### src/rtl/esc_cmd_ramp.sv
// esc_cmd_ramp: arming sequencer and per-frame slew limiter for four ESC speed commands.
// Speed outputs change only on the clock after frm_start; disarm ramps every motor to zero.
//
// Ports:
//   clk, rst                      system clock, async active-high reset
//   frm_start                     one-cycle pulse at each ESC PWM frame wrap
//   arm_req, disarm_req           one-cycle arm / disarm requests
//   cmd_vld                       capture strobe for the four targets
//   frnt_cmd..rght_cmd [10:0]     requested speeds
//   frnt_spd..rght_spd [10:0]     registered speeds to the ESC PWM generators
//   armed                         high only while ARMED
//   ramping                       any speed output differs from its target
module esc_cmd_ramp #(
  parameter logic [10:0] MAX_STEP   = 11'd32,
  parameter logic [10:0] SPD_LIMIT  = 11'd2000,
  parameter logic [7:0]  ARM_FRAMES = 8'd48
) (
  input  logic        clk,
  input  logic        rst,
  input  logic        frm_start,
  input  logic        arm_req,
  input  logic        disarm_req,
  input  logic        cmd_vld,
  input  logic [10:0] frnt_cmd,
  input  logic [10:0] bck_cmd,
  input  logic [10:0] lft_cmd,
  input  logic [10:0] rght_cmd,
  output logic [10:0] frnt_spd,
  output logic [10:0] bck_spd,
  output logic [10:0] lft_spd,
  output logic [10:0] rght_spd,
  output logic        armed,
  output logic        ramping
);

  typedef enum logic [1:0] {
    DISARMED,
    ARM_WAIT,
    ARMED,
    DISARM_RAMP
  } state_t;

  localparam logic signed [11:0] STEP_S =
    $signed({1'b0, MAX_STEP});

  state_t state;
  state_t state_nxt;

  logic [7:0] frm_cnt;
  logic [7:0] frm_cnt_nxt;

  // motor order: 0 front, 1 back, 2 left, 3 right
  logic [3:0][10:0] cmd;
  logic [3:0][10:0] tgt;
  logic [3:0][10:0] tgt_nxt;
  logic [3:0][10:0] spd;
  logic [3:0][10:0] spd_nxt;

  assign cmd = {rght_cmd, lft_cmd, bck_cmd, frnt_cmd};

  function automatic logic [10:0] clamp(
    input logic [10:0] c
  );
    return (c > SPD_LIMIT) ? SPD_LIMIT : c;
  endfunction

  // Snap to target when within one step, otherwise
  // move one full step. Targets are clamped, so the
  // result never overshoots or leaves 0..SPD_LIMIT.
  function automatic logic [10:0] slew(
    input logic [10:0] cur,
    input logic [10:0] goal
  );
    logic signed [11:0] diff;
    diff = $signed({1'b0, goal}) - $signed({1'b0, cur});
    if (diff > STEP_S) begin
      return cur + MAX_STEP;
    end else if (diff < -STEP_S) begin
      return cur - MAX_STEP;
    end else begin
      return goal;
    end
  endfunction

  always_ff @(posedge clk or posedge rst) begin
    if (rst) begin
      state   <= DISARMED;
      frm_cnt <= '0;
      tgt     <= '0;
      spd     <= '0;
    end else begin
      state   <= state_nxt;
      frm_cnt <= frm_cnt_nxt;
      tgt     <= tgt_nxt;
      spd     <= spd_nxt;
    end
  end

  always_comb begin
    state_nxt   = state;
    frm_cnt_nxt = frm_cnt;
    tgt_nxt     = tgt;
    spd_nxt     = spd;
    unique case (state)
      DISARMED: begin
        tgt_nxt = '0;
        spd_nxt = '0;
        if (arm_req && !disarm_req) begin
          state_nxt   = ARM_WAIT;
          frm_cnt_nxt = '0;
        end
      end
      ARM_WAIT: begin
        tgt_nxt = '0;
        spd_nxt = '0;
        if (disarm_req) begin
          state_nxt = DISARMED;
        end else if (frm_start) begin
          frm_cnt_nxt = frm_cnt + 8'd1;
          if (frm_cnt == ARM_FRAMES - 8'd1) begin
            state_nxt = ARMED;
          end
        end
      end
      ARMED: begin
        // step reads the registered target, so a
        // same-cycle capture applies next frame
        if (frm_start) begin
          for (int i = 0; i < 4; i++) begin
            spd_nxt[i] = slew(spd[i], tgt[i]);
          end
        end
        if (disarm_req) begin
          tgt_nxt   = '0;
          state_nxt = DISARM_RAMP;
        end else if (cmd_vld) begin
          for (int i = 0; i < 4; i++) begin
            tgt_nxt[i] = clamp(cmd[i]);
          end
        end
      end
      DISARM_RAMP: begin
        if (frm_start) begin
          for (int i = 0; i < 4; i++) begin
            spd_nxt[i] = slew(spd[i], tgt[i]);
          end
        end
        if (spd == '0) begin
          state_nxt = DISARMED;
        end
      end
      default: begin
        state_nxt = DISARMED;
      end
    endcase
  end

  assign frnt_spd = spd[0];
  assign bck_spd  = spd[1];
  assign lft_spd  = spd[2];
  assign rght_spd = spd[3];

  assign armed   = (state == ARMED);
  assign ramping = (spd != tgt);

endmodule

### config.mk
export PLATFORM = ihp-sg13g2
export DESIGN_NAME = esc_cmd_ramp
export DESIGN_NICKNAME = d
export VERILOG_FILES = /design/src/rtl/esc_cmd_ramp.sv
export SDC_FILE = /design/constraint.sdc
export NUM_CORES = 1
export LEC_CHECK = 0
export ABC_AREA = 1
export BUFFER_PORTS_ARGS = -buffer_cell sg13g2_buf_4
export CORE_ASPECT_RATIO = 1.25
export CORE_MARGIN = 24
export CORE_UTILIZATION = 38
export DETAILED_ROUTE_END_ITERATION = 10
export GPL_TIMING_DRIVEN = 0
export PLACE_DENSITY_LB_ADDON = 0.05
export SYNTH_ARGS = -nofsm -noshare
export SYNTH_HDL_FRONTEND = slang
export SYNTH_SLANG_ARGS = --single-unit
### constraint.sdc
create_clock -name clk -period 2.6 [get_ports clk]
set_input_delay 0.52 -clock clk [delete_from_list [all_inputs] [get_ports clk]]
set_output_delay 0.52 -clock clk [all_outputs]
set_load 0.02 [all_outputs]
==> flow_metrics.tcl, run 1 <==
set metrics [dict create \
    finalSetupViolCount 0 \
    worstPathRequired_ps 2080 \
    crit_path_max_fanout 6 \
    cap_viol_max_count 0 \
    critPathLaunchType "flip-flop" \
    critPathTopFamily "simple AND/OR/NAND/NOR gates" \
    synth_top_area_share_pct 35.8 \
    arrival_ps 1750 \
    drive_gt1_share_pct 12.1 \
    h-tree-depth 4 \
    postSynthNetCount 1195 \
    p_seq_share_pct 32.8 \
    tightest_slew_ps 305 \
    crit_type "reg2out" \
    fin_worst_skew_ps 5.09 \
    internal-power_mw 4.49 \
    maxSlewHeadroom_pct 87.9 \
    placed_area_um2 15000 \
    die-area_um2 55700 \
    synthTopCellsByCount "313 x nand2_1, 158 x inv_1, 115 x nor2_1" \
    numClockSinks 98 \
    ys_top_cells_by_area "dfrbpq_1 36%, nand2_1 17%, inv_1 6.4%, nand3_1 6.4%, nor2_1 6.2%" \
    routed_wl_um 34800 \
    worstPathBufferInverterCount 3 \
    num_vias 7566 \
    grt_overflow 0 \
    vdd_drop_max_mv 10.4 \
    powerDensity_nw_per_um2 471 \
    floorplan.initialDensity_pct 39.2 \
    core_area_um2 34200 \
    critPathMaxStageDelay_ps 240 \
    drt_iter0_drc 382 \
    ys.flop_type "dfrbpq_1" \
    synth_most_common_cell "nand2_1" \
    yosys.area.top_type "dfrbpq_1" \
    p_leak_nw 1210 \
    setup_slack_ps 326 \
    via_per_inst 5.81 \
    hold_viol 0 \
    grt_antenna_before_repair 0 \
    rows 54 \
    top_layer "Metal4" \
    pwr-share-comb_pct 47.7 \
    dp_worst_setup_slack_ps 365 \
    status "finished, violations left" \
    cts_max_path_buffers 2 \
    ys_seq_elements 98 \
    syn2layout_area_growth_pct 18.1 \
    gp_congestion 0.500 \
    rsz0062_at_grt "no" \
    worstPathCellList "buf_1 -> xnor2_1 -> inv_1 -> nor4_1 -> nand4_1 -> nor4_1 -> nand3_1 -> buf_4" \
    crit_path_frequent_cell "nor4_1" \
    fp.dieH_um 258 \
    nFillCells 2198 \
    ant_nets 0 \
    power.switching_mw 2.96 \
    grt_first_pass_wirelength_um 52100 \
    power_mw 7.45 \
    io_buffer_count 94 \
    hold_class "reg2reg" \
    wl_per_cell_um 26.7 \
    dp_hpwl_um 28800 \
    seqCellArea_um2 4800 \
    post_cts_resized 0 \
    diodes 0 \
    clk_pin_slew_ps 30 \
    post-route-drc-count 0 \
    postCtsSetupBuffers 0 \
    numCtsBuffers 17 \
    cts.hold.buffers_added 0 \
    power_frac_clock_pct 19.5 \
    drv_fanout 1 \
    finalMaxSlewViolations 0 \
    firstDrtPassIters 4 \
    cts_root_buf "buf_8" \
    cts_tree "done" \
    wl_metal4_um 925 \
    setup_tns_ps 0 \
    wl_metal2_um 19200 \
    nWellTaps 0 \
    synthCells 1145 \
    track_usage_pct 8.48 \
    clock.fmax_ghz 0.440 \
    routed-wl-metal3_um 14700 \
    final_nets 1341 \
    grt_max_degree 17 \
    synth.distinct_cells 30 \
    ys_warn_count 1 \
    violations "fanout limit" \
    cp-end-kind "output port" \
    synth_area_um2 13400 \
    grt_pass1_vias 7480 \
    boundaryPins 96 \
    crit_path_top_delay_cell "nand4_1" \
    multi_input_area_um2 7320 \
    avgSynthCellArea_um2 11.7 \
    final.period_utilization_pct 87.4 \
    die_w_um 216 \
    swShare_pct 39.7 \
    clk-insertion-delay-late_ps 310 \
    fin_crit_ps 2270 \
    yosysSeqAreaShare_pct 35.8 \
    design_area_um2 15800 \
]
power groups by stage:
stage          logic, mW  registers [mW]  clock network, mW
2_1_floorplan       2.47            2.49                  0
3_3_place_gp        3.49            2.48                  0
3_5_place_dp        3.56            2.46                  0
4_1_cts             3.57            2.44               1.48
5_1_grt             3.99            2.46               1.53
6_report            3.56            2.44               1.45
kinds of logic after synthesis:
group	Yosys count	share of synthesized area, %
and+or+nand+nor	639	38.5
buffers and inverters	205	9.50
AOI/OAI and AO/OA	153	10.7
DFF	98	35.8
xor gates and xnor gates	49	5.31
muxes	1	0.135
registers in the layout, summed over array words and instances (netlist names):
signal and cells:
bck_spd 11, frm_cnt 8, frnt_spd 11, lft_spd 11, rght_spd 11, state 2
tgt 44
cell usage in the layout, fill, tap and decap left out:
master    instances
nor2b_2           1
nand2b_1         21
a21o_1            3
o21ai_1          85
mux2_1            1
dfrbpq_1         98
nand2_1         313
inv_4             1
buf_2             4
nand2_2          25
a22oi_1          12
nor4_1           14
buf_4           100
nor2_2            3
inv_1           172
and2_1            2
buf_8             2
a21oi_1          51
buf_1            64
and3_1            1
xnor2_1          42
buf_16           16
nand3_1          94
nand4_1          22
nor3_1           12
nor2_1          115
nand3b_1          5
inv_2             4
a21oi_2           2
nor2b_1          11
xor2_1            7
cell type report:
cell class                      count  share of cell area (%)
Sequential cell                    98                    30.3
Multi-Input combinational cell    842                    46.3
Clock buffer                       17                    4.74
Buffer                             42                    2.35
Inverter                          163                    5.69
Clock inverter                     14                   0.482
Timing Repair Buffer              127                    10.1
path summary, 6_finish.rpt:
path	endpoint	from	depth (start not counted)	slack, ps
setup / recovery	ramping	bck_spd[9]	8	330
hold / removal	lft_spd[1]	tgt[23]	2	290
setup reg to reg	frnt_spd[4]	frnt_spd[2]	22	360
hold reg to reg	lft_spd[1]	tgt[23]	2	290
max in group asynchronous	rght_spd[6]	rst	6	1100
min in group asynchronous	tgt[25]	rst	3	720
worst min-delay path, cell delays in order (launching register included):
cell and delay [ps]:
dfrbpq_1 180, nand2_1 40, o21ai_1 40
metal layers:
metal	global-route usage, %	vias up
Metal4	0.0238	0
Metal3	12.9	139
Metal5	0	-
Metal1	-	4023
Metal2	21.9	3404
metrics by stage:
step / hold slack (ps) / instances / utilization (%)
6_report: 289 / 1303 / 46.3
5_1_grt: 296 / 1303 / 46.3
4_1_cts: 289 / 1303 / 46.3
3_5_place_dp: 289 / 1272 / 43.9
3_3_place_gp: 276 / 1239 / 43.2
2_1_floorplan: 268 / 1145 / -
No activity file was read; power rests on OpenSTA's default activity.
==> run 2: changes to the inputs <==
CORE_ASPECT_RATIO = not set   (was 1.25)
==> run 2 against run 1 <==
Against the previous run:
- the run still ends with fanout limit unresolved
- clock skew shrank 1.2 ps
- die area decreased by 0.20%
- first-iteration DRC count down 3.4%
- critical endpoint unchanged
- worst hold slack got worse by 1.9 ps
- sequential share of layout area about the same
- combinational power about the same
- global-route usage about the same
- total power increased by 0.45%
- final cell count unchanged
- flip-flop and latch count unchanged
==> flow_metrics.tcl, run 2 (same netlist as run 1, synthesis figures left out) <==
set metrics [dict create \
    status "finished, violations left" \
    layout_common_cells "313 x nand2_1, 172 x inv_1, 115 x nor2_1, 100 x buf_4, 97 x dfrbpq_1" \
    syn2layout_area_growth_pct 18.2 \
    die-area_um2 55600 \
    tightest_slew_ps 297 \
    hold_viol 0 \
    boundaryPins 96 \
    nWellTaps 0 \
    crit_type "reg2out" \
    setup_slack_ps 219 \
    post-route-drc-count 0 \
    wl_per_cell_um 26.7 \
    track_usage_pct 8.50 \
    cp-end-kind "output port" \
    rsz0062_at_grt "no" \
    gp_congestion 0.476 \
    crit_path_max_fanout 7 \
    firstDrtPassIters 5 \
    worstPathRequired_ps 2080 \
    die_w_um 236 \
    numClockSinks 98 \
    p_leak_nw 1250 \
    core_area_um2 34800 \
    final.period_utilization_pct 91.6 \
    grt_first_pass_wirelength_um 53000 \
    diodes 0 \
    cts.hold.buffers_added 0 \
    hold_class "reg2reg" \
    num_vias 7569 \
    violations "fanout limit" \
    vdd_drop_max_mv 27.0 \
    drive_gt1_share_pct 12.3 \
    critPathLaunchType "flip-flop" \
    maxSlewHeadroom_pct 88.2 \
    clk-insertion-delay-late_ps 300 \
    multi_input_area_um2 7330 \
    routed_wl_um 34800 \
    cts_max_path_buffers 2 \
    final_common_cell "nand2_1" \
    finalSetupViolCount 0 \
    nFillCells 2225 \
    fp.dieH_um 236 \
    fin_crit_ps 2380 \
    cts_tree "done" \
    grt_overflow 0 \
    dp_worst_setup_slack_ps 244 \
    arrival_ps 1860 \
    final_nets 1341 \
    h-tree-depth 4 \
    cts_root_buf "buf_8" \
    floorplan.initialDensity_pct 38.5 \
    holdWs_ps 288 \
    seqCellArea_um2 4800 \
    fin_worst_skew_ps 3.91 \
    finalMaxSlewViolations 0 \
    grt_max_degree 17 \
    io_buffer_count 94 \
    top_register "tgt" \
    largest_register_ffs 44 \
    postCtsSetupBuffers 0 \
    via_per_inst 5.81 \
    drv_fanout 1 \
    clk_pin_slew_ps 30 \
    drt_iter0_drc 369 \
    rows 49 \
    powerDensity_nw_per_um2 473 \
    grt_antenna_before_repair 0 \
    clock.fmax_ghz 0.420 \
    numCtsBuffers 17 \
    cap_viol_max_count 0 \
    setup_tns_ps 0 \
    ant_nets 0 \
    dp_hpwl_um 28800 \
    grt_pass1_vias 7697 \
]
## run 2: cell count changes in the layout (fill, tap and decap cells not counted)
cell and delta:
nor4_1 -1, nor4_2 +1, dfrbpq_2 +1, dfrbpq_1 -1
## run 2: routing by layer
layer | vias up | wire length, um | GRT usage [%]
Metal5 | - | 50 | 0
Metal4 | 2 | 960 | 0
Metal3 | 147 | 15600 | 13.9
Metal1 | 4018 | - | -
Metal2 | 3402 | 18200 | 20.9
## run 2: final cells by class
cell class | count | share of cell area (%)
clock buffer | 17 | 4.73
buffer | 41 | 2.30
inverter | 163 | 5.68
clock inverter | 14 | 0.481
timing repair buffer | 128 | 10.2
multi-input combinational | 842 | 46.3
sequential | 98 | 30.3
## run 2: worst max-delay path: stages (launching register included)
cell,delay [ps]
dfrbpq_1,210
buf_4,140
xnor2_1,150
inv_1,80
nor4_2,190
nand4_1,320
nor4_1,170
nand3_1,160
buf_4,130
## run 2: worst paths after layout
| kind | start | endpoint | slack (ps) | cells past startpoint |
|---|---|---|---|---|
| hold / removal | tgt[23] | lft_spd[1] | 290 | 2 |
| setup reg to reg | frnt_spd[2] | frnt_spd[5] | 330 | 21 |
| hold reg to reg | tgt[23] | lft_spd[1] | 290 | 2 |
| max in group asynchronous | rst | frm_cnt[1] | 1320 | 5 |
| min in group asynchronous | rst | tgt[17] | 770 | 3 |
| setup / recovery | bck_spd[10] | ramping | 220 | 8 |
## run 2: timing repair
action                                  CTS  global route
endpoints found under the setup margin    1             1
gates resized for setup                   1             1
pin swaps                                 1             2
## run 2: power breakdown
part / total [mW] / internal [mW] / switching (mW)
logic: 3.59 / 1.21 / 2.38
registers: 2.45 / 2.34 / 0.106
clock network: 1.44 / 0.938 / 0.506
## run 2: stage by stage
step	util, %	cell area [um^2]	total power, mW	std cells
finish	45.6	15800	7.49	1303
global route	45.6	15800	8.04	1303
CTS	45.6	15800	7.52	1304
detailed placement	43.2	15000	6.05	1273
global placement	42.5	14800	5.96	1239
floorplan	-	13400	4.96	1145
==> run 3: changes to the inputs <==
PLACE_DENSITY = 0.54   (was not set)
PLACE_DENSITY_LB_ADDON = not set   (was 0.05)
clock period = 2.9 ns   (was 2.6 ns; I/O delays follow)
==> run 3 against run 2 <==
Against the previous run:
- non-clock buffer count rose by 1
- largest power group unchanged
- the run still ends with fanout limit unresolved
- largest cell class unchanged
- count of clock-buffer cells in the layout did not move
- critical path depth did not move
- sequential share of layout area barely moved
- global-route usage fell by 0.31 points
- first-iteration DRC count fell by 15%
- die area did not move
==> flow_metrics.tcl, run 3 (same netlist as run 1, synthesis figures left out) <==
set metrics [dict create \
    fp.dieH_um 236 \
    post-route-drc-count 0 \
    largest_register_ffs 44 \
    grt_max_degree 17 \
    io_buffer_count 94 \
    violations "fanout limit" \
    hold_class "reg2reg" \
    clock.fmax_ghz 0.401 \
    grt_antenna_before_repair 0 \
    r2r_slack_ps 610 \
    final_common_cell "nand2_1" \
    floorplan.initialDensity_pct 38.5 \
    dp.cells 1273 \
    num_vias 7479 \
    grt_overflow 0 \
    tightest_slew_ps 327 \
    die-area_um2 55600 \
    die_w_um 236 \
    postCtsSetupBuffers 0 \
    drt_iter0_drc 313 \
    nFillCells 2235 \
    clk-insertion-delay-late_ps 310 \
    setup_tns_ps 0 \
    powerDensity_nw_per_um2 422 \
    numClockSinks 98 \
    p_leak_nw 1250 \
    vdd_drop_max_mv 12.7 \
    cts_max_path_buffers 2 \
    clk_pin_slew_ps 30 \
    final_core_util_pct 45.5 \
    worstReg2RegEnd "frnt_spd[7]" \
    nWellTaps 0 \
    rr_startpoint "frnt_spd[2]" \
    multi_input_area_um2 7320 \
    grt_first_pass_wirelength_um 51000 \
    boundaryPins 96 \
    cap_viol_max_count 0 \
    startpoint "bck_spd[9]" \
    crit_path_max_fanout 6 \
    arrival_ps 1910 \
    seqCellArea_um2 4800 \
    dp_hpwl_um 28500 \
    crit_type "reg2out" \
    drv_fanout 1 \
    cts.hold.buffers_added 0 \
    post_cts_resized 0 \
    crit_path_end "ramping" \
    syn2layout_area_growth_pct 18.2 \
    whs_path_depth 2 \
    gp_congestion 0.480 \
    cts_root_buf "buf_8" \
    stdcell_count 1304 \
    grt_pass1_vias 7665 \
    status "finished, violations left" \
    cts_tree "done" \
    worstPathRequired_ps 2320 \
    via_per_inst 5.74 \
    rr_worst_depth 23 \
    wl_per_cell_um 26.1 \
    cp-end-kind "output port" \
    fin_worst_skew_ps 2.70 \
    final.period_utilization_pct 86.0 \
    routed_wl_um 34000 \
    core_area_um2 34800 \
    critPathLaunchType "flip-flop" \
    diodes 0 \
    top_register "tgt" \
    rsz0062_at_grt "no" \
    drive_gt1_share_pct 12.1 \
    hold_viol 0 \
    layout_common_cells "313 x nand2_1, 172 x inv_1, 115 x nor2_1, 100 x buf_4, 98 x dfrbpq_1" \
    fin_crit_ps 2490 \
    firstDrtPassIters 4 \
    placed_area_um2 15000 \
    final_nets 1342 \
    numCtsBuffers 17 \
    track_usage_pct 8.19 \
    rows 49 \
    design_area_um2 15800 \
    ant_nets 0 \
    h-tree-depth 4 \
    finalSetupViolCount 0 \
    maxSlewHeadroom_pct 87.0 \
    finalMaxSlewViolations 0 \
]
==> run 3: cell count changes in the layout (fill, tap and decap cells not counted), sizes merged <==
cell,before,now
buf,186,187
==> run 3: per-layer routing <==
layer | wire length, um | track usage, % | vias to the layer above
Metal1 | - | - | 4013
Metal2 | 17000 | 19.3 | 3351
Metal3 | 15700 | 13.9 | 115
Metal4 | 1360 | 0.142 | 0
Metal5 | 0 | 0 | -
==> run 3: worst min-delay path by stage <==
stage	from	endpoint	slack, ps
3_5_place_dp	tgt[26]	lft_spd[4]	280
2_1_floorplan	tgt[23]	lft_spd[1]	270
3_3_place_gp	tgt[26]	lft_spd[4]	270
4_1_cts	tgt[26]	lft_spd[4]	290
6_report	tgt[26]	lft_spd[4]	290
5_1_grt	tgt[26]	lft_spd[4]	310
==> run 3: cell type report <==
type | count | share of cell area [%]
Multi-Input combinational cell | 842 | 46.3
Clock buffer | 17 | 4.73
Timing Repair Buffer | 128 | 10.2
Inverter | 163 | 5.68
Buffer | 42 | 2.35
Clock inverter | 14 | 0.481
Sequential cell | 98 | 30.3
==> run 3: critical path, cell delays in order, from the launching register on <==
cell	delay [ps]
dfrbpq_1	210
buf_1	190
xnor2_1	170
inv_1	70
nor4_1	240
nand4_1	250
nor4_1	160
nand3_1	190
buf_4	140
==> run 3: per-stage QoR <==
step                worst slack [ps]  hold WS (ps)  total power [mW]
global placement                -451           275              5.32
floorplan                        424           268              4.45
detailed placement               596           279              5.40
global route                     132           309              7.17
CTS                              280           290              6.71
finish                           406           292              6.67
==> run 3: report_power, final <==
group | switching [mW] | total, mW | internal [mW]
clock network | 0.452 | 1.29 | 0.842
logic | 2.10 | 3.19 | 1.08
registers | 0.0922 | 2.19 | 2.10
total | 2.65 | 6.67 | 4.03
